[config.mk]
export PLATFORM = ihp-sg13g2
export DESIGN_NAME = demux_route_ctrl
export DESIGN_NICKNAME = d
export VERILOG_FILES = /design/src/rtl/demux_route_pkg.sv /design/src/rtl/piso_shreg.sv /design/src/rtl/demux_route_ctrl.sv
export SDC_FILE = /design/constraint.sdc
export NUM_CORES = 1
export LEC_CHECK = 0
export BUFFER_PORTS_ARGS = -buffer_cell sg13g2_buf_4
export CAP_MARGIN = 20
export CORE_AREA = 20 20 83 86
export CTS_BUF_LIST = sg13g2_buf_2 sg13g2_buf_4 sg13g2_buf_8
export DETAILED_ROUTE_END_ITERATION = 7
export DIE_AREA = 0 0 103 106
export MAX_ROUTING_LAYER = Metal4
export PLACE_DENSITY = 0.86
export SETUP_SLACK_MARGIN = 0.02
export SYNTH_ARGS = -nofsm -noshare
export SYNTH_HDL_FRONTEND = slang
export SYNTH_HIERARCHICAL = 1
export SYNTH_SLANG_ARGS = --single-unit
export TNS_END_PERCENT = 1
[constraint.sdc]
create_clock -name clk -period 1.7 [get_ports clk]
set_input_delay 0.34 -clock clk [delete_from_list [all_inputs] [get_ports clk]]
set_output_delay 0.34 -clock clk [all_outputs]
set_load 0.02 [all_outputs]
[src/rtl/demux_route_pkg.sv]
// rtl/demux_route_pkg.sv - shared types and constants for the demux route controller
package demux_route_pkg;

    localparam int SEL_W  = 3;
    localparam int NUM_CH = 8;

    typedef enum logic [1:0] {
        IDLE  = 2'd0,
        SHIFT = 2'd1,
        PAR   = 2'd2
    } state_e;

    // Bit-counter width; a 1-bit payload still needs a 1-bit counter.
    function automatic int cnt_bits(input int w);
        return (w > 1) ? $clog2(w) : 1;
    endfunction

endpackage

[src/rtl/piso_shreg.sv]
// rtl/piso_shreg.sv - parallel-load, shift-left register with MSB serial output
module piso_shreg #(
    parameter int W = 8
) (
    input  logic         clk,
    input  logic         rst_n,
    input  logic         load_i,
    input  logic         shift_i,
    input  logic [W-1:0] din_i,
    output logic         msb_o
);

    logic [W-1:0] shreg_q;

    always_ff @(posedge clk) begin
        if (!rst_n) begin
            shreg_q <= '0;
        end else if (load_i) begin
            shreg_q <= din_i;
        end else if (shift_i) begin
            shreg_q <= shreg_q << 1;
        end
    end

    assign msb_o = shreg_q[W-1];

endmodule

[src/rtl/demux_route_ctrl.sv]
// rtl/demux_route_ctrl.sv - serialises a word MSB-first onto dout with a stable demux select
// Optional trailing even-parity bit: DEMUX_ROUTE_PARITY_EN
module demux_route_ctrl
    import demux_route_pkg::*;
#(
    parameter int DATA_W = 8,
    parameter int CNT_W  = 8
) (
    input  logic              clk,
    input  logic              rst_n,
    input  logic              in_valid,
    output logic              in_ready,
    input  logic [SEL_W-1:0]  in_addr,
    input  logic [DATA_W-1:0] in_data,
    output logic              dout,
    output logic [SEL_W-1:0]  sel,
    output logic              dout_valid,
    output logic              dout_last,
    output logic              done,
    output logic [CNT_W-1:0]  words_sent
);

    localparam int CB = cnt_bits(DATA_W);

    state_e           state_q, state_d;
    logic [CB-1:0]    bit_cnt_q, bit_cnt_d;
    logic [SEL_W-1:0] sel_q, sel_d;
    logic             done_q, done_d;
    logic [CNT_W-1:0] words_q, words_d;
    logic             load, shift, msb;
`ifdef DEMUX_ROUTE_PARITY_EN
    logic             parity_q, parity_d;
`endif

    piso_shreg #(.W(DATA_W)) u_shreg (
        .clk     (clk),
        .rst_n   (rst_n),
        .load_i  (load),
        .shift_i (shift),
        .din_i   (in_data),
        .msb_o   (msb)
    );

    always_ff @(posedge clk) begin
        if (!rst_n) begin
            state_q   <= IDLE;
            bit_cnt_q <= '0;
            sel_q     <= '0;
            done_q    <= 1'b0;
            words_q   <= '0;
`ifdef DEMUX_ROUTE_PARITY_EN
            parity_q  <= 1'b0;
`endif
        end else begin
            state_q   <= state_d;
            bit_cnt_q <= bit_cnt_d;
            sel_q     <= sel_d;
            done_q    <= done_d;
            words_q   <= words_d;
`ifdef DEMUX_ROUTE_PARITY_EN
            parity_q  <= parity_d;
`endif
        end
    end

    always_comb begin
        state_d   = state_q;
        bit_cnt_d = bit_cnt_q;
        sel_d     = sel_q;
        done_d    = 1'b0;
        words_d   = words_q;
        load      = 1'b0;
        shift     = 1'b0;
`ifdef DEMUX_ROUTE_PARITY_EN
        parity_d  = parity_q;
`endif
        case (state_q)
            IDLE: begin
                if (in_valid) begin
                    load      = 1'b1;
                    sel_d     = in_addr;
                    bit_cnt_d = CB'(DATA_W - 1);
                    state_d   = SHIFT;
`ifdef DEMUX_ROUTE_PARITY_EN
                    parity_d  = ^in_data;
`endif
                end
            end
            SHIFT: begin
                shift = 1'b1;
                if (bit_cnt_q == '0) begin
`ifdef DEMUX_ROUTE_PARITY_EN
                    state_d = PAR;
`else
                    state_d = IDLE;
                    done_d  = 1'b1;
                    words_d = words_q + CNT_W'(1);
`endif
                end else begin
                    bit_cnt_d = bit_cnt_q - CB'(1);
                end
            end
`ifdef DEMUX_ROUTE_PARITY_EN
            PAR: begin
                state_d = IDLE;
                done_d  = 1'b1;
                words_d = words_q + CNT_W'(1);
            end
`endif
            default: state_d = IDLE;
        endcase
    end

    assign in_ready   = (state_q == IDLE);
    assign sel        = sel_q;
    assign done       = done_q;
    assign words_sent = words_q;

`ifdef DEMUX_ROUTE_PARITY_EN
    assign dout       = (state_q == SHIFT) ? msb : ((state_q == PAR) ? parity_q : 1'b0);
    assign dout_valid = (state_q == SHIFT) || (state_q == PAR);
    assign dout_last  = (state_q == PAR);
`else
    assign dout       = (state_q == SHIFT) ? msb : 1'b0;
    assign dout_valid = (state_q == SHIFT);
    assign dout_last  = (state_q == SHIFT) && (bit_cnt_q == '0);
`endif

endmodule

[ihp-sg13g2_excerpts/config.mk]
# Some lines of ihp-sg13g2/config.mk
# The design's config.mk overrides what is set with ?=.
export DONT_USE_CELLS += \
sg13g2_lgcp_1 \
sg13g2_sighold \
sg13g2_slgcp_1 \
sg13g2_dfrbp_2
export IO_PLACER_V ?= Metal2
export IO_PLACER_H ?= Metal3
export MIN_ROUTING_LAYER    ?= Metal2
export MAX_ROUTING_LAYER    ?= Metal5
[ihp-sg13g2_excerpts/tech.lef]
# Some lines of ihp-sg13g2/lef/sg13g2_tech.lef
LAYER Metal1
  TYPE ROUTING ;
  DIRECTION HORIZONTAL ;
  PITCH 0.42 ;
  WIDTH 0.16 ;
END Metal1
LAYER Metal2
  TYPE ROUTING ;
  DIRECTION VERTICAL ;
  PITCH 0.48 ;
  WIDTH 0.20 ;
END Metal2
LAYER Metal3
  TYPE ROUTING ;
  DIRECTION HORIZONTAL ;
  PITCH 0.42 ;
  WIDTH 0.20 ;
END Metal3
LAYER Metal4
  TYPE ROUTING ;
  DIRECTION VERTICAL ;
  PITCH 0.48 ;
  WIDTH 0.20 ;
END Metal4
LAYER Metal5
  TYPE ROUTING ;
  DIRECTION HORIZONTAL ;
  PITCH 0.42 ;
  WIDTH 0.20 ;
END Metal5
# Some lines of ihp-sg13g2/lef/sg13g2_stdcell.lef
SITE CoreSite
  CLASS CORE ;
  SIZE 0.48 BY 3.78 ;
END CoreSite
[ihp-sg13g2_excerpts/setRC.tcl]
# Some lines of ihp-sg13g2/setRC.tcl
# Resistance in kohm and capacitance in pF, per um of wire. Final timing uses extracted values instead.
set_layer_rc -layer Metal2 -resistance 2.53519E-03 -capacitance 1.69121E-04
set_layer_rc -layer Metal3 -resistance 1.54329E-03 -capacitance 1.82832E-04
set_layer_rc -layer Metal4 -resistance 6.31424E-04 -capacitance 1.66454E-04
set_layer_rc -layer Metal5 -resistance 6.84051E-04 -capacitance 8.57431E-05
set_wire_rc -signal -resistance 2.07259E-03 -capacitance 1.73072E-04
set_wire_rc -clock -resistance 2.48603E-03 -capacitance 1.44812E-04
[ihp-sg13g2_excerpts/cells.lib]
/* Parts of the Liberty data used for synthesis and timing (excerpt, values as in the source). It
   holds, for a selection of cell families, the type with the most instances after synthesis (run
   1). It also covers part of the worst setup path after synthesis (run 1). Some of that path's arcs
   have their delay table, in full. Everything else is left out. */
/* ihp-sg13g2/lib/sg13g2_stdcell_typ_1p20V_25C.lib */
library (sg13g2_stdcell_typ_1p20V_25C) {
  delay_model : table_lookup;
  capacitive_load_unit (1,pf);
  leakage_power_unit : "1pW";
  time_unit : "1ns";
  voltage_unit : "1V";
  nom_temperature : 25;
  nom_voltage : 1.2;
  operating_conditions (sg13g2_stdcell_typ_1p20V_25C) {
    process : 1;
    temperature : 25;
    voltage : 1.2;
  }
  lu_table_template (TIMING_DELAY_7x7ds1) {
    variable_1 : input_net_transition;
    variable_2 : total_output_net_capacitance;
  }
  cell (sg13g2_a21oi_1) {
    area : 9.072;
    cell_leakage_power : 114.477;
    pin (Y) {
      direction : "output";
      function : "!((A1*A2)+B1)";
      max_capacitance : 0.3;
    }
    pin (A1) {
      direction : "input";
      capacitance : 0.00301392;
      rise_capacitance : 0.00298592;
      fall_capacitance : 0.00304192;
    }
    pin (A2) {
      direction : "input";
      capacitance : 0.00304949;
      rise_capacitance : 0.00309582;
      fall_capacitance : 0.00300316;
    }
    pin (B1) {
      direction : "input";
      capacitance : 0.00287829;
      rise_capacitance : 0.0029488;
      fall_capacitance : 0.00280779;
    }
  }
  cell (sg13g2_buf_8) {
    area : 23.5872;
    pin (X) {
      direction : "output";
      function : "A";
      max_capacitance : 2.4;
      timing () {
        related_pin : "A";
        timing_sense : positive_unate;
        timing_type : combinational;
        cell_fall (TIMING_DELAY_7x7ds1) {
          index_1 ("0.0186, 0.0966, 0.174, 0.3294, 0.6408, 1.263, 2.5074");
          index_2 ("0.001, 0.1872, 0.312, 0.5184, 0.864, 1.44, 2.4");
          values ( \
            "0.0630408, 0.128584, 0.164302, 0.222447, 0.319423, 0.480942, 0.749679", \
            "0.100198, 0.166951, 0.202729, 0.260967, 0.357986, 0.519298, 0.787991", \
            "0.124937, 0.193854, 0.229647, 0.287936, 0.384826, 0.546217, 0.814808", \
            "0.160674, 0.234479, 0.270332, 0.328381, 0.425315, 0.58644, 0.855168", \
            "0.209615, 0.292884, 0.329405, 0.386781, 0.483137, 0.643491, 0.912004", \
            "0.270826, 0.368124, 0.405768, 0.465241, 0.5607, 0.720198, 0.98756", \
            "0.347584, 0.465706, 0.509064, 0.569767, 0.666411, 0.82741, 1.09411" \
          );
        }
      }
    }
    pin (A) {
      direction : "input";
      capacitance : 0.00856578;
      rise_capacitance : 0.00870885;
      fall_capacitance : 0.00842272;
    }
  }
  cell (sg13g2_dfrbpq_1) {
    area : 48.9888;
    cell_leakage_power : 510.516;
    pin (Q) {
      direction : "output";
      function : "IQ";
      max_capacitance : 0.3;
    }
    pin (CLK) {
      direction : "input";
      capacitance : 0.00276968;
      rise_capacitance : 0.00296935;
      fall_capacitance : 0.00253673;
    }
    pin (D) {
      direction : "input";
      capacitance : 0.00141962;
      rise_capacitance : 0.00140953;
      fall_capacitance : 0.00142972;
    }
    pin (RESET_B) {
      direction : "input";
      capacitance : 0.00508666;
      rise_capacitance : 0.00509659;
      fall_capacitance : 0.00507838;
    }
    ff (IQ,IQN) {
      clear : "RESET_B'";
      clocked_on : "CLK";
      next_state : "D";
    }
  }
  cell (sg13g2_nor2b_1) {
    area : 9.072;
    pin (Y) {
      direction : "output";
      function : "!(A+!B_N)";
      max_capacitance : 0.3;
      timing () {
        related_pin : "A";
        timing_sense : negative_unate;
        timing_type : combinational;
        cell_rise (TIMING_DELAY_7x7ds1) {
          index_1 ("0.0186, 0.0966, 0.174, 0.3294, 0.6408, 1.263, 2.5074");
          index_2 ("0.001, 0.0234, 0.039, 0.0648, 0.108, 0.18, 0.3");
          values ( \
            "0.035322, 0.168088, 0.258256, 0.406608, 0.655046, 1.06863, 1.75833", \
            "0.0582541, 0.20336, 0.293643, 0.442558, 0.691437, 1.1055, 1.79641", \
            "0.0706163, 0.236802, 0.328509, 0.477004, 0.725775, 1.13966, 1.83025", \
            "0.0874777, 0.29499, 0.396034, 0.549591, 0.798989, 1.21307, 1.90281", \
            "0.110197, 0.382883, 0.507566, 0.682776, 0.945476, 1.363, 2.05223", \
            "0.139934, 0.503086, 0.664438, 0.88547, 1.19399, 1.64713, 2.34657", \
            "0.178388, 0.659803, 0.878622, 1.17002, 1.56731, 2.11396, 2.89765" \
          );
        }
      }
    }
    pin (A) {
      direction : "input";
      capacitance : 0.00292348;
      rise_capacitance : 0.00299738;
      fall_capacitance : 0.00284958;
    }
    pin (B_N) {
      direction : "input";
      capacitance : 0.00226593;
      rise_capacitance : 0.00229613;
      fall_capacitance : 0.00223574;
    }
  }
  cell (sg13g2_o21ai_1) {
    area : 9.072;
    cell_leakage_power : 126.64;
    pin (Y) {
      direction : "output";
      function : "!((A1+A2)*B1)";
      max_capacitance : 0.3;
    }
    pin (A1) {
      direction : "input";
      capacitance : 0.00337155;
      rise_capacitance : 0.00346418;
      fall_capacitance : 0.00327892;
    }
    pin (A2) {
      direction : "input";
      capacitance : 0.0033406;
      rise_capacitance : 0.00352754;
      fall_capacitance : 0.00315366;
    }
    pin (B1) {
      direction : "input";
      capacitance : 0.00320963;
      rise_capacitance : 0.00329962;
      fall_capacitance : 0.00311964;
    }
  }
}
# Word-level counts from Yosys, hierarchy flattened
# Cells that the tools add are included.
# op_classes
add_sub_neg	2
n_eq_ne	4
muxes	13
reduce_logical	10
# ops
op	count
2-to-1 mux 8 bit	2
adder 8 x 1 -> 8 bit, second input constant	1
AND reduction 2 bit	4
2-to-1 mux 3 bit	2
one-hot mux 3 bit (2 select lines)	1
2-to-1 mux 1 bit	5
2-to-1 mux 2 bit	2
inequality test 2 bit, second input constant	2
one-hot mux 2 bit (2 select lines)	1
nonzero test 2 bit	2
zero test 3 bit	1
AND reduction 3 bit	1
subtractor 3 x 1 -> 3 bit, second input constant	1
== test 2 x 1 -> 1 bit, second input constant	1
zero test 2 bit	1
inequality test 2 x 1 -> 1 bit, second input constant	1
logical AND 1 bit	1
# word_totals
ff_bits	25
inputBits	14
output_inout_bits	16
wordCells	35

# Depth between registers and ports, before layout
# Gate-level depths: netlist (run 1).
# depth
depth_word	4
mapped_depth	5
mapped_depth_nobuf	4

# Cells and area by module
# Netlist (run 1), hierarchy kept.
# by_module_without_submodules
mod	n_inst	cells_per_inst	area_per_inst_um2
demux_route_ctrl	1	78	1371.6
piso_shreg	1	44	785.6

# Least setup slack after synthesis (run 1)
# Ideal clock, no wire load.
# synth_timing
kind	register to register
start	reg state_q[0]
end	reg u_shreg.shreg_q[3]
arrival_ns	0.971
t_required_ns	1.577
slack_ns	0.605
path_stages_with_launch	6
path_buffers	1
period_less_slack_ns	1.095
cell_sequence	dfrbpq_1 > nor2b_1 > inv_8 > buf_8 > o21ai_1 > a21oi_1
# synth_between
elab_chain_cells	3
elab_cells_between_ends	6
classes_between	eq/ne (1); mux (3); reduce/logical (2)
# synth_rtl
element	line	source
start, declared	demux_route_ctrl.sv:25	state_e state_q, state_d;
start signal, assigned	demux_route_ctrl.sv:55	state_q <= state_d;
zero test 2 bit (*)	demux_route_ctrl.sv:77	case (state_q)
2-to-1 mux 1 bit (*)	demux_route_ctrl.sv:77	
via load	demux_route_ctrl.sv:30	logic load, shift, msb;
2-to-1 mux 8 bit or nonzero test 2 bit (tied branches)	n/a	
end signal, assigned	piso_shreg.sv:19	shreg_q <= din_i;
end signal, assigned	piso_shreg.sv:21	shreg_q <= shreg_q << 1;
end, declared	piso_shreg.sv:13	logic [W-1:0] shreg_q;
# Mark *: on every way through the listed nets, which the timed path passes. The rest lies on a longest branch.
# A chain may end at the register's enable or synchronous reset.

# Final worst setup path (run 1)
# layout_timing
start	reg bit_cnt_q[2]
end	out dout_last
# layout_between
elab_chain_cells	2
# layout_rtl
element	line	source
start, declared	demux_route_ctrl.sv:26	logic [CB-1:0] bit_cnt_q, bit_cnt_d;
start signal, assigned	demux_route_ctrl.sv:56	bit_cnt_q <= bit_cnt_d;
zero test 3 bit	demux_route_ctrl.sv:126	assign dout_last = (state_q == SHIFT) && (bit_cnt_q == '0);
logical AND 1 bit	demux_route_ctrl.sv:126	
end, declared	demux_route_ctrl.sv:18	output logic dout_last,
# Every way passes these cells.

# The excerpt's cells in the synthesized netlist (run 1)
# synth_cells_by_type
lib_cell	count	total_area_um2
dfrbpq_1	24	1175.7
o21ai_1	14	127.0
a21oi_1	12	108.9
nor2b_1	4	36.3
buf_8	1	23.6
types not in the excerpt (21)	67	685.7
all cells	122	2157.2

# Slew, load and delay along the worst setup path after synthesis (run 1)
# Ideal clock, no wire load.
# synth_path_start
kind	register to register
launch_clock_arrival_ns	0.0000
# synth_path_arcs
lib_cell	arc	edge_in_out	input_slew_ns	fanout	load_cap_pF	arc_delay_ns	out_arrival_ns
dfrbpq_1	CLK to Q	rise to fall	0.0000	14	0.0706	0.3046	0.3046
nor2b_1	A to Y	fall to rise	0.2192	9	0.0450	0.3832	0.6878
inv_8	A to Y	rise to fall	0.3933	5	0.0215	0.0693	0.7571
buf_8	A to X	fall to fall	0.0593	10	0.0310	0.0931	0.8502
o21ai_1	A1 to Y	fall to rise	0.0284	1	0.0030	0.0841	0.9343
a21oi_1	B1 to Y	rise to fall	0.0668	1	0.0014	0.0370	0.9714
# synth_path_end
arrival_ns	0.9714
t_required_ns	1.5768
slack_ns	0.6054

==> results of run 1 <==
==> area by class of cell <==
class / instances / area share [%]
Sequential cell: 24 / 42.7
Multi-Input combinational cell: 87 / 30.4
Timing Repair Buffer: 37 / 17.4
Tie cell: 24 / 6.33
Clock buffer: 5 / 1.65
Inverter: 5 / 1.45
==> critical path: stages, from the launching register on <==
cell	delay (ns)
dfrbpq_1	0.22
nand2b_1	0.20
nor2_2	0.16
buf_4	0.14
==> path summary, 6_finish.rpt <==
kind | end | cells past startpoint
setup / recovery | dout_last | 3
hold / removal | sel[0] | 3
setup reg to reg | sel[1] | 5
hold reg to reg | sel[2] | 2
==> flip-flops by register name (all words and copies together) (netlist names) <==
name / flops
done: 1
u_shreg/shreg_q: 8
bit_cnt_q: 3
words_sent: 8
state_q: 1
sel: 3
==> per-layer routing <==
| metal | GRT usage [%] | part of all wire (%) | vias up |
|---|---|---|---|
| Metal1 | - | - | 528 |
| Metal3 | 7.24 | 39 | 20 |
| Metal5 | - | 0 | - |
| Metal2 | 15.7 | 57 | 420 |
| Metal4 | 0 | 3.5 | 0 |
==> where the power goes <==
group / total (mW) / internal [mW] / switching (mW)
combinational: 0.149 / 0.0695 / 0.0790
clock: 0.169 / 0.0589 / 0.110
sequential: 0.820 / 0.803 / 0.0174
total: 1.14 / 0.931 / 0.207
==> through the flow <==
step           worst slack (ns)  util [%]  std cells
4_1_cts                   0.416      72.9        182
3_5_place_dp              0.517      71.7        177
2_1_floorplan             0.605         -        144
3_3_place_gp              0.573      71.7        177
6_report                  0.434      72.9        182
5_1_grt                   0.300      72.9        182
==> logic make-up after synthesis <==
logic type | count (synthesis)
buffers and inverters | 9
flip-flops | 24
AO/OA/AOI/OAI | 29
XOR/XNOR | 8
other | 2
AND/OR/NAND/NOR | 50
==> cell usage in the layout (no fill, tap or decap), types with 3 or more instances in the layout <==
master and instances:
nand2b_1 9, a21oi_1 12, or2_1 3, buf_1 8
nand2_1 5, o21ai_1 14, tiehi 24, dfrbpq_1 24
nor2b_1 4, nand3_1 3, buf_2 5, nor3_1 3
xor2_1 3, nor4_1 3, buf_4 29, xnor2_1 5
a22oi_1 3, nand4_1 3, nor2_1 11, inv_1 4
==> run_results.csv, run 1 <==
group,metric,value,unit
job,cap_violations,0,
route,vias,968,
cells_and_area,drive_gt1_share,20.9,%
cells_and_area,fillCellCount,170,
placement,gp_congestion,0.622,
synth,synth-seq-area-share,54.5,%
run_status,status,"completed",
synth,synth_area_per_cell,17.7,µm²
timing,drv_fanout,0,
synth,syn_inst,122,
route,first_iter_violations,39,
floorplanning,dieWidth,103,µm
floorplanning,start_util,57.2,%
global_routing,antenna_found_initial,0,
global_routing,grt_util_all_layers,7.59,%
timing,worstMarginPinSlew,0.232,ns
timing,drv_slew,0,
synth,yosys_warnings,4,
setup_path,rr_startpoint,"state_q[0]",
synth,synth_commonest_cells,"24 x dfrbpq_1, 14 x o21ai_1, 12 x a21oi_1",
setup_path,critPathLaunch,"bit_cnt_q[2]",
global_routing,grt_pass1_wl,6160,µm
floorplanning,ios,30,
route,wl,3920,µm
timing,fmaxAchievable,790,MHz
timing,hold_slack,0.307,ns
placement,io_buffers,29,
floorplanning,rows,16,
power,p_leak,81.0,nW
timing,maxSlewHeadroom,90.8,%
clocking,ctsResizeCount,0,
setup_path,path_class,"flip-flop to output pin",
synth,synth.area.mux_share,0,%
timing,timing.final.crit_share,74.5,%
cells_and_area,nNetsFinal,198,
route,wl_per_cell,21.5,µm
cells_and_area,multi_input_area,836,µm²
synth,synth_area_leader_cell,"dfrbpq_1",
power,p_per_area,414,nW/µm²
placement,hpwl,3040,µm
cells_and_area,fin_area,2750,µm²
setup_path,required,1.36,ns
global_routing,grt_overflow,0,
clocking,cts_post_setup_buffers_inserted,0,
setup_path,end_kind,"output pin",
synth,synth.most_common_cell,"dfrbpq_1",
timing,finClkSkew,0.00563,ns
synth,synth_cell_type_count,26,
min_path,hold_path.class,"primary input to flip-flop",
synth,synth_xor_area_share,5.38,%
synth,ys.flop_type,"dfrbpq_1",
timing,finalCriticalPeriod,1.27,ns
clocking,cts_sinks,24,
synth,synthTopCellsByArea,"dfrbpq_1 55%, o21ai_1 5.9%, a21oi_1 5.0%, nand2b_1 3.8%, nor2_1 3.7%",
setup_path,cp.arrival,0.93,ns
floorplanning,design.die.area,10900,µm²
setup_path,worstPathMaxFanout,6,
floorplanning,die_h,106,µm
synth,yosysTopAreaCellShare,54.5,%
timing,tns,0,ns
power,ir_drop,4900,µV
timing,rsz0062_at_grt,"false",
route,antenna_left,0,
synth,synthSimpleGateAreaFrac,20.9,%
clocking,cts_inserted_buffers,5,
clocking,cts_max_level,2,
route,first_pass_iters,4,
cells_and_area,diodes,0,
global_routing,grt_pass1_vias,927,
clocking,cts_hold_buffers,0,
clocking,root_buffer,"buf_2",
timing,hold_viol_final,0,
floorplanning,core_area,3770,µm²
floorplanning,taps,0,
global_routing,grt_max_degree,9,
synth,syn_area,2160,µm²
clocking,cts_tree,"built",
min_path,worstHoldStart,"in_addr[0]",
route,vias_per_cell,5.32,
route,metal4_length,139,µm
synth,synth_comb_area_leader,"simple AND/OR/NAND/NOR gates",
cells_and_area,syn_to_final_growth,27.5,%
timing,setup_viol,0,
route,drc_errors,0,
power,fin_total_pwr,1.14,mW
setup_path,startpoint_type,"flip-flop",
synth,synth-seq-cells,24,
cells_and_area,ff_latch_area,1180,µm²
route,wl_metal2,2250,µm
setup_path,reg2reg_slack,0.61,ns
clocking,insertion_delay,0.20,ns
placement,placed_area,2710,µm²
route,metal3_length,1530,µm
synth,synth_compound_area_share,12.4,%
clocking,clkSlewWorstSetupHoldPaths,0.07,ns
clocking,clockBufferDepth,2,
No activity file was read; power rests on OpenSTA's default activity.
==> run 2: changes to the inputs <==
--- a/config.mk
+++ b/config.mk
@@ -7,12 +7,12 @@
 export LEC_CHECK = 0
 export BUFFER_PORTS_ARGS = -buffer_cell sg13g2_buf_4
 export CAP_MARGIN = 20
-export CORE_AREA = 20 20 83 86
+export CORE_MARGIN = 20
+export CORE_UTILIZATION = 50
 export CTS_BUF_LIST = sg13g2_buf_2 sg13g2_buf_4 sg13g2_buf_8
 export DETAILED_ROUTE_END_ITERATION = 7
-export DIE_AREA = 0 0 103 106
 export MAX_ROUTING_LAYER = Metal4
-export PLACE_DENSITY = 0.86
+export PLACE_DENSITY = 0.82
 export SETUP_SLACK_MARGIN = 0.02
 export SYNTH_ARGS = -nofsm -noshare
 export SYNTH_HDL_FRONTEND = slang
==> constraint.sdc (replaced) <==
create_clock -name clk -period 1.1 [get_ports clk]
set_input_delay 0.22 -clock clk [delete_from_list [all_inputs] [get_ports clk]]
set_output_delay 0.22 -clock clk [all_outputs]
set_load 0.02 [all_outputs]
==> run 2 against run 1 <==
  * Worst setup slack got worse by 0.32 ns
  * Die area increased by 2.3%
  * Clock power increased by 56%
==> run_results.csv, run 2 (synthesis results as in run 1) <==
group,metric,value,unit
job,cap_violations,0,
global_routing,antenna_found_initial,0,
placement,io_buffers,29,
timing,hold_slack,0.182,ns
setup_path,end_kind,"flip-flop",
route,drc_errors,0,
global_routing,grt_overflow,0,
timing,drv_fanout,0,
min_path,hold_path.class,"primary input to flip-flop",
clocking,root_buffer,"buf_2",
global_routing,grt_max_degree,9,
cells_and_area,final_util,71.0,%
timing,fmaxAchievable,1010,MHz
setup_path,cpPeakStageDelay,0.22,ns
global_routing,grt_util_all_layers,7.19,%
timing,tns,0,ns
global_routing,grt_pass1_wl,6160,µm
setup_path,path_class,"flip-flop to flip-flop",
floorplanning,ios,30,
floorplanning,rows,16,
timing,timing.final.crit_share,89.9,%
cells_and_area,final_cell_mix,"30 x buf_4, 24 x tiehi, 23 x dfrbpq_1",
setup_path,path_cells,"or2_2 > buf_1 > nor4_1 > xnor2_1 > nor2_1",
timing,drv_slew,0,
cells_and_area,nNetsFinal,203,
route,antenna_left,0,
timing,worstMarginPinSlew,0.177,ns
route,wl_per_cell,21.1,µm
clocking,clkSlewWorstSetupHoldPaths,0.07,ns
setup_path,cp_top_family,"simple AND/OR/NAND/NOR gates",
timing,setup_viol,0,
setup_path,cp.arrival,1.08,ns
setup_path,required,1.19,ns
timing,maxSlewHeadroom,92.9,%
timing,finClkSkew,0.00659,ns
setup_path,crit_buf_inv,1,
timing,rsz0062_at_grt,"false",
route,first_pass_iters,4,
floorplanning,dieWidth,106,µm
floorplanning,design.die.area,11200,µm²
cells_and_area,syn_to_final_growth,30.0,%
placement,hpwl,3100,µm
route,wl,3940,µm
power,fin_total_pwr,1.77,mW
timing,finalCriticalPeriod,0.988,ns
setup_path,worstPathMaxFanout,5,
power,p_leak,86.8,nW
clocking,cts_tree,"built",
cells_and_area,diodes,0,
placement,gp_congestion,0.659,
route,vias,993,
power,ir_drop,8430,µV
clocking,cts_sinks,24,
setup_path,startpoint_type,"flip-flop",
route,vias_per_cell,5.31,
clocking,cts_hold_buffers,0,
timing,hold_viol_final,0,
floorplanning,start_util,54.6,%
cells_and_area,drive_gt1_share,23.5,%
run_status,status,"completed",
global_routing,grt_pass1_vias,977,
power,p_per_area,631,nW/µm²
setup_path,critPathSlowestCell,"dfrbpq_1",
clocking,insertion_delay,0.20,ns
clocking,cts_max_level,2,
clocking,cts_inserted_buffers,5,
clocking,clockBufferDepth,2,
floorplanning,taps,0,
floorplanning,die_h,106,µm
route,first_iter_violations,57,
floorplanning,core_area,3950,µm²
cells_and_area,layout_commonest_cell,"buf_4",
[run 2: routing by layer]
| metal | track usage [%] | routed length (µm) | vias to the layer above |
|---|---|---|---|
| Metal4 | 0 | 116 | 0 |
| Metal1 | - | - | 539 |
| Metal5 | - | 0 | - |
| Metal2 | 14.6 | 2370 | 429 |
| Metal3 | 7.04 | 1450 | 25 |
[run 2: path summary, 6_finish.rpt]
path / from / end / slack [ns] / cells past startpoint
hold reg to reg: sel[1] / sel[1] / 0.32 / 2
setup reg to reg: bit_cnt_q[0] / words_sent[6] / 0.11 / 5
setup / recovery: bit_cnt_q[0] / words_sent[6] / 0.11 / 5
hold / removal: in_addr[2] / sel[2] / 0.18 / 3
[run 2: layout make-up]
class	count	area, µm²
multi-input combinational	87	842
timing repair buffer	42	526
tie	24	174
fill	195	1140
clock buffer	5	45.4
inverter	5	39.9
sequential	24	1180
[run 2: worst reg2reg max path: cells and delay by family (launching register included)]
family,cells,stage delay [ns]
xor+xnor,1,0.13
simple gates,3,0.41
buf+inv,1,0.12
flops,1,0.22
[run 2: what timing repair did]
item	in CTS	in global routing
pin swaps	1	1
endpoints found under the setup margin	2	5
gates resized for setup	1	2
setup buffers	2	2
[run 2: where the power goes]
part	total (mW)	internal, mW	switching [mW]
sequential	1.27	1.24	0.0294
clock	0.263	0.0912	0.172
combinational	0.236	0.115	0.121
total	1.77	1.45	0.322
[run 2: stage by stage]
step                      instances  instance area [µm²]  setup WS, ns
after CTS                       185                 2780        0.0133
after global routing            187                 2810        0.0265
final                           187                 2810         0.112
after floorplan                 144                 2320        0.0309
after global placement          178                 2720         0.150
after detailed placement        178                 2720        0.0793
==> run 3: changes to the inputs <==
--- a/config.mk
+++ b/config.mk
@@ -5,14 +5,14 @@
 export SDC_FILE = /design/constraint.sdc
 export NUM_CORES = 1
 export LEC_CHECK = 0
-export BUFFER_PORTS_ARGS = -buffer_cell sg13g2_buf_4
 export CAP_MARGIN = 20
 export CORE_MARGIN = 20
-export CORE_UTILIZATION = 50
+export CORE_UTILIZATION = 56
 export CTS_BUF_LIST = sg13g2_buf_2 sg13g2_buf_4 sg13g2_buf_8
 export DETAILED_ROUTE_END_ITERATION = 7
+export DONT_BUFFER_PORTS = 1
 export MAX_ROUTING_LAYER = Metal4
-export PLACE_DENSITY = 0.82
+export PLACE_DENSITY = 0.81
 export SETUP_SLACK_MARGIN = 0.02
 export SYNTH_ARGS = -nofsm -noshare
 export SYNTH_HDL_FRONTEND = slang
==> run 3 against run 2 <==
  * Maximum frequency is 3.9% lower
  * Die area fell by 6.7%
  * Wire length shrank 13%
  * Highest routed layer unchanged
  * Critical endpoint is now dout_last
  * Sequential share of layout area is 7.0 points higher
  * Clock skew about the same
  * Global-route usage shrank 0.21 points
  * Clock power down 2%
==> run_results.csv, run 3 (synthesis results as in run 1) <==
group,metric,value,unit
floorplanning,start_util,61.9,%
clocking,cts_inserted_buffers,5,
power,p_leak,77.4,nW
global_routing,grt.busiest_layer,"Metal2",
clocking,cts_tree,"built",
floorplanning,rows,15,
floorplanning,design.die.area,10400,µm²
route,metal3_length,1380,µm
power,ir_drop,6710,µV
global_routing,globalRoutemetal2Util,13.5,%
timing,drv_slew,0,
clocking,cts_sinks,24,
timing,fmaxAchievable,973,MHz
setup_path,end_kind,"output pin",
power,p_per_area,713,nW/µm²
setup_path,worstPathMaxFanout,7,
floorplanning,ios,30,
timing,finClkSkew,0.00690,ns
setup_path,path_class,"flip-flop to output pin",
route,antenna_left,0,
power,p_sw,304,µW
placement,dpl_worst_slack,0.121,ns
placement,gp_congestion,0.639,
route,vias,864,
timing,hold_slack,0.110,ns
timing,hold_viol_final,0,
placement,hpwl,2800,µm
route,wl_metal2,1970,µm
global_routing,grt_max_degree,10,
route,vias_per_cell,5.43,
timing,rsz0062_at_grt,"true",
clocking,root_buffer,"buf_2",
timing,maxSlewHeadroom,90.6,%
cells_and_area,multi_input_area,842,µm²
placement,io_buffers,0,
timing,worst_slack,0.0717,ns
route,first_pass_iters,5,
power,power_frac_comb,10.6,%
cells_and_area,fillCellCount,173,
global_routing,gr-usage-metal3,7.34,%
power,p_int,1.41,mW
route,wl,3440,µm
cells_and_area,nNetsFinal,175,
route,first_iter_violations,22,
floorplanning,core_area,3480,µm²
setup_path,cp.arrival,0.81,ns
cells_and_area,diodes,0,
route,wl_per_cell,21.6,µm
global_routing,grt_overflow,0,
timing,setup_viol,0,
cells_and_area,final_cell_mix,"24 x dfrbpq_1, 24 x tiehi, 14 x o21ai_1",
cells_and_area,syn_to_final_growth,11.2,%
floorplanning,dieWidth,102,µm
job,cap_violations,0,
cells_and_area,ff_latch_area,1180,µm²
floorplanning,die_h,102,µm
min_path,hold_path.class,"primary input to flip-flop",
timing,drv_fanout,0,
setup_path,required,0.88,ns
global_routing,grt_pass1_wl,5680,µm
timing,finalCriticalPeriod,1.03,ns
cells_and_area,drive_gt1_share,8.81,%
timing,worstMarginPinSlew,0.235,ns
clocking,cts_hold_buffers,0,
global_routing,antenna_found_initial,0,
power,pwr-share-seq,74.3,%
setup_path,startpoint_type,"flip-flop",
clocking,clockBufferDepth,2,
global_routing,grt_util_all_layers,6.98,%
power,fin_total_pwr,1.71,mW
route,metal4_length,82,µm
timing,tns,0,ns
power,clockPowerShare,15.1,%
floorplanning,taps,0,
power,sw_frac_of_total,17.7,%
route,drc_errors,0,
run_status,status,"completed",
clocking,insertion_delay,0.19,ns
global_routing,grt_pass1_vias,907,
global_routing,metal4_usage,0,%
timing,timing.final.crit_share,93.5,%
clocking,clkSlewWorstSetupHoldPaths,0.07,ns
clocking,cts_max_level,2,
## run 3: cell types whose count changed in the layout (fill, tap and decap cells not counted)
cell	before	now
dfrbpq_1	23	24
inv_2	0	1
buf_2	7	6
inv_1	4	3
buf_4	30	0
dfrbpq_2	1	0
buf_1	10	12
buf_8	0	1
## run 3: routing by layer
metal,vias up,part of all wire [%]
Metal2,361,57
Metal3,18,40
Metal5,-,0
Metal4,0,2.4
Metal1,485,-
## run 3: layout make-up
class                      instances  area share, %
clock buffer                       5           1.89
tie                               24           7.26
inverter                           5           1.74
timing repair buffer              14           4.99
multi-input combinational         87           35.1
sequential                        24           49.0
## run 3: worst max-delay path, stage by stage (launching register included)
cell,delay [ns]
dfrbpq_1,0.22
or2_2,0.19
nor2_2,0.10
buf_8,0.10
## run 3: path summary, 6_finish.rpt
kind / cells past startpoint / slack (ns) / start / to
worst max-delay path: 3 / 0.07 / bit_cnt_q[0] / dout_last
worst min register to register: 2 / 0.35 / bit_cnt_q[0] / bit_cnt_q[0]
worst max register to register: 4 / 0.13 / words_sent[1] / words_sent[6]
worst min-delay path: 2 / 0.11 / rst_n / u_shreg/shreg_q[4]
## run 3: power by group through the flow
stage | Combinational, mW | Sequential, mW | Clock, mW
after floorplan | 0.150 | 1.30 | 0
after global placement | 0.164 | 1.29 | 0
after detailed placement | 0.170 | 1.29 | 0
after CTS | 0.180 | 1.27 | 0.271
after global routing | 0.206 | 1.27 | 0.294
final | 0.182 | 1.27 | 0.259
## run 3: timing repair
item,CTS,global route
endpoints found under the setup margin,1,6
pin swaps,1,2
resized for setup,2,2
setup buffers,2,0
## run 3: metrics by stage
stage | area [µm²] | utilization [%] | std cells
2_1_floorplan | 2320 | - | 144
3_3_place_gp | 2320 | 66.6 | 152
3_5_place_dp | 2320 | 66.6 | 152
4_1_cts | 2400 | 68.8 | 159
5_1_grt | 2400 | 68.9 | 159
6_report | 2400 | 68.9 | 159
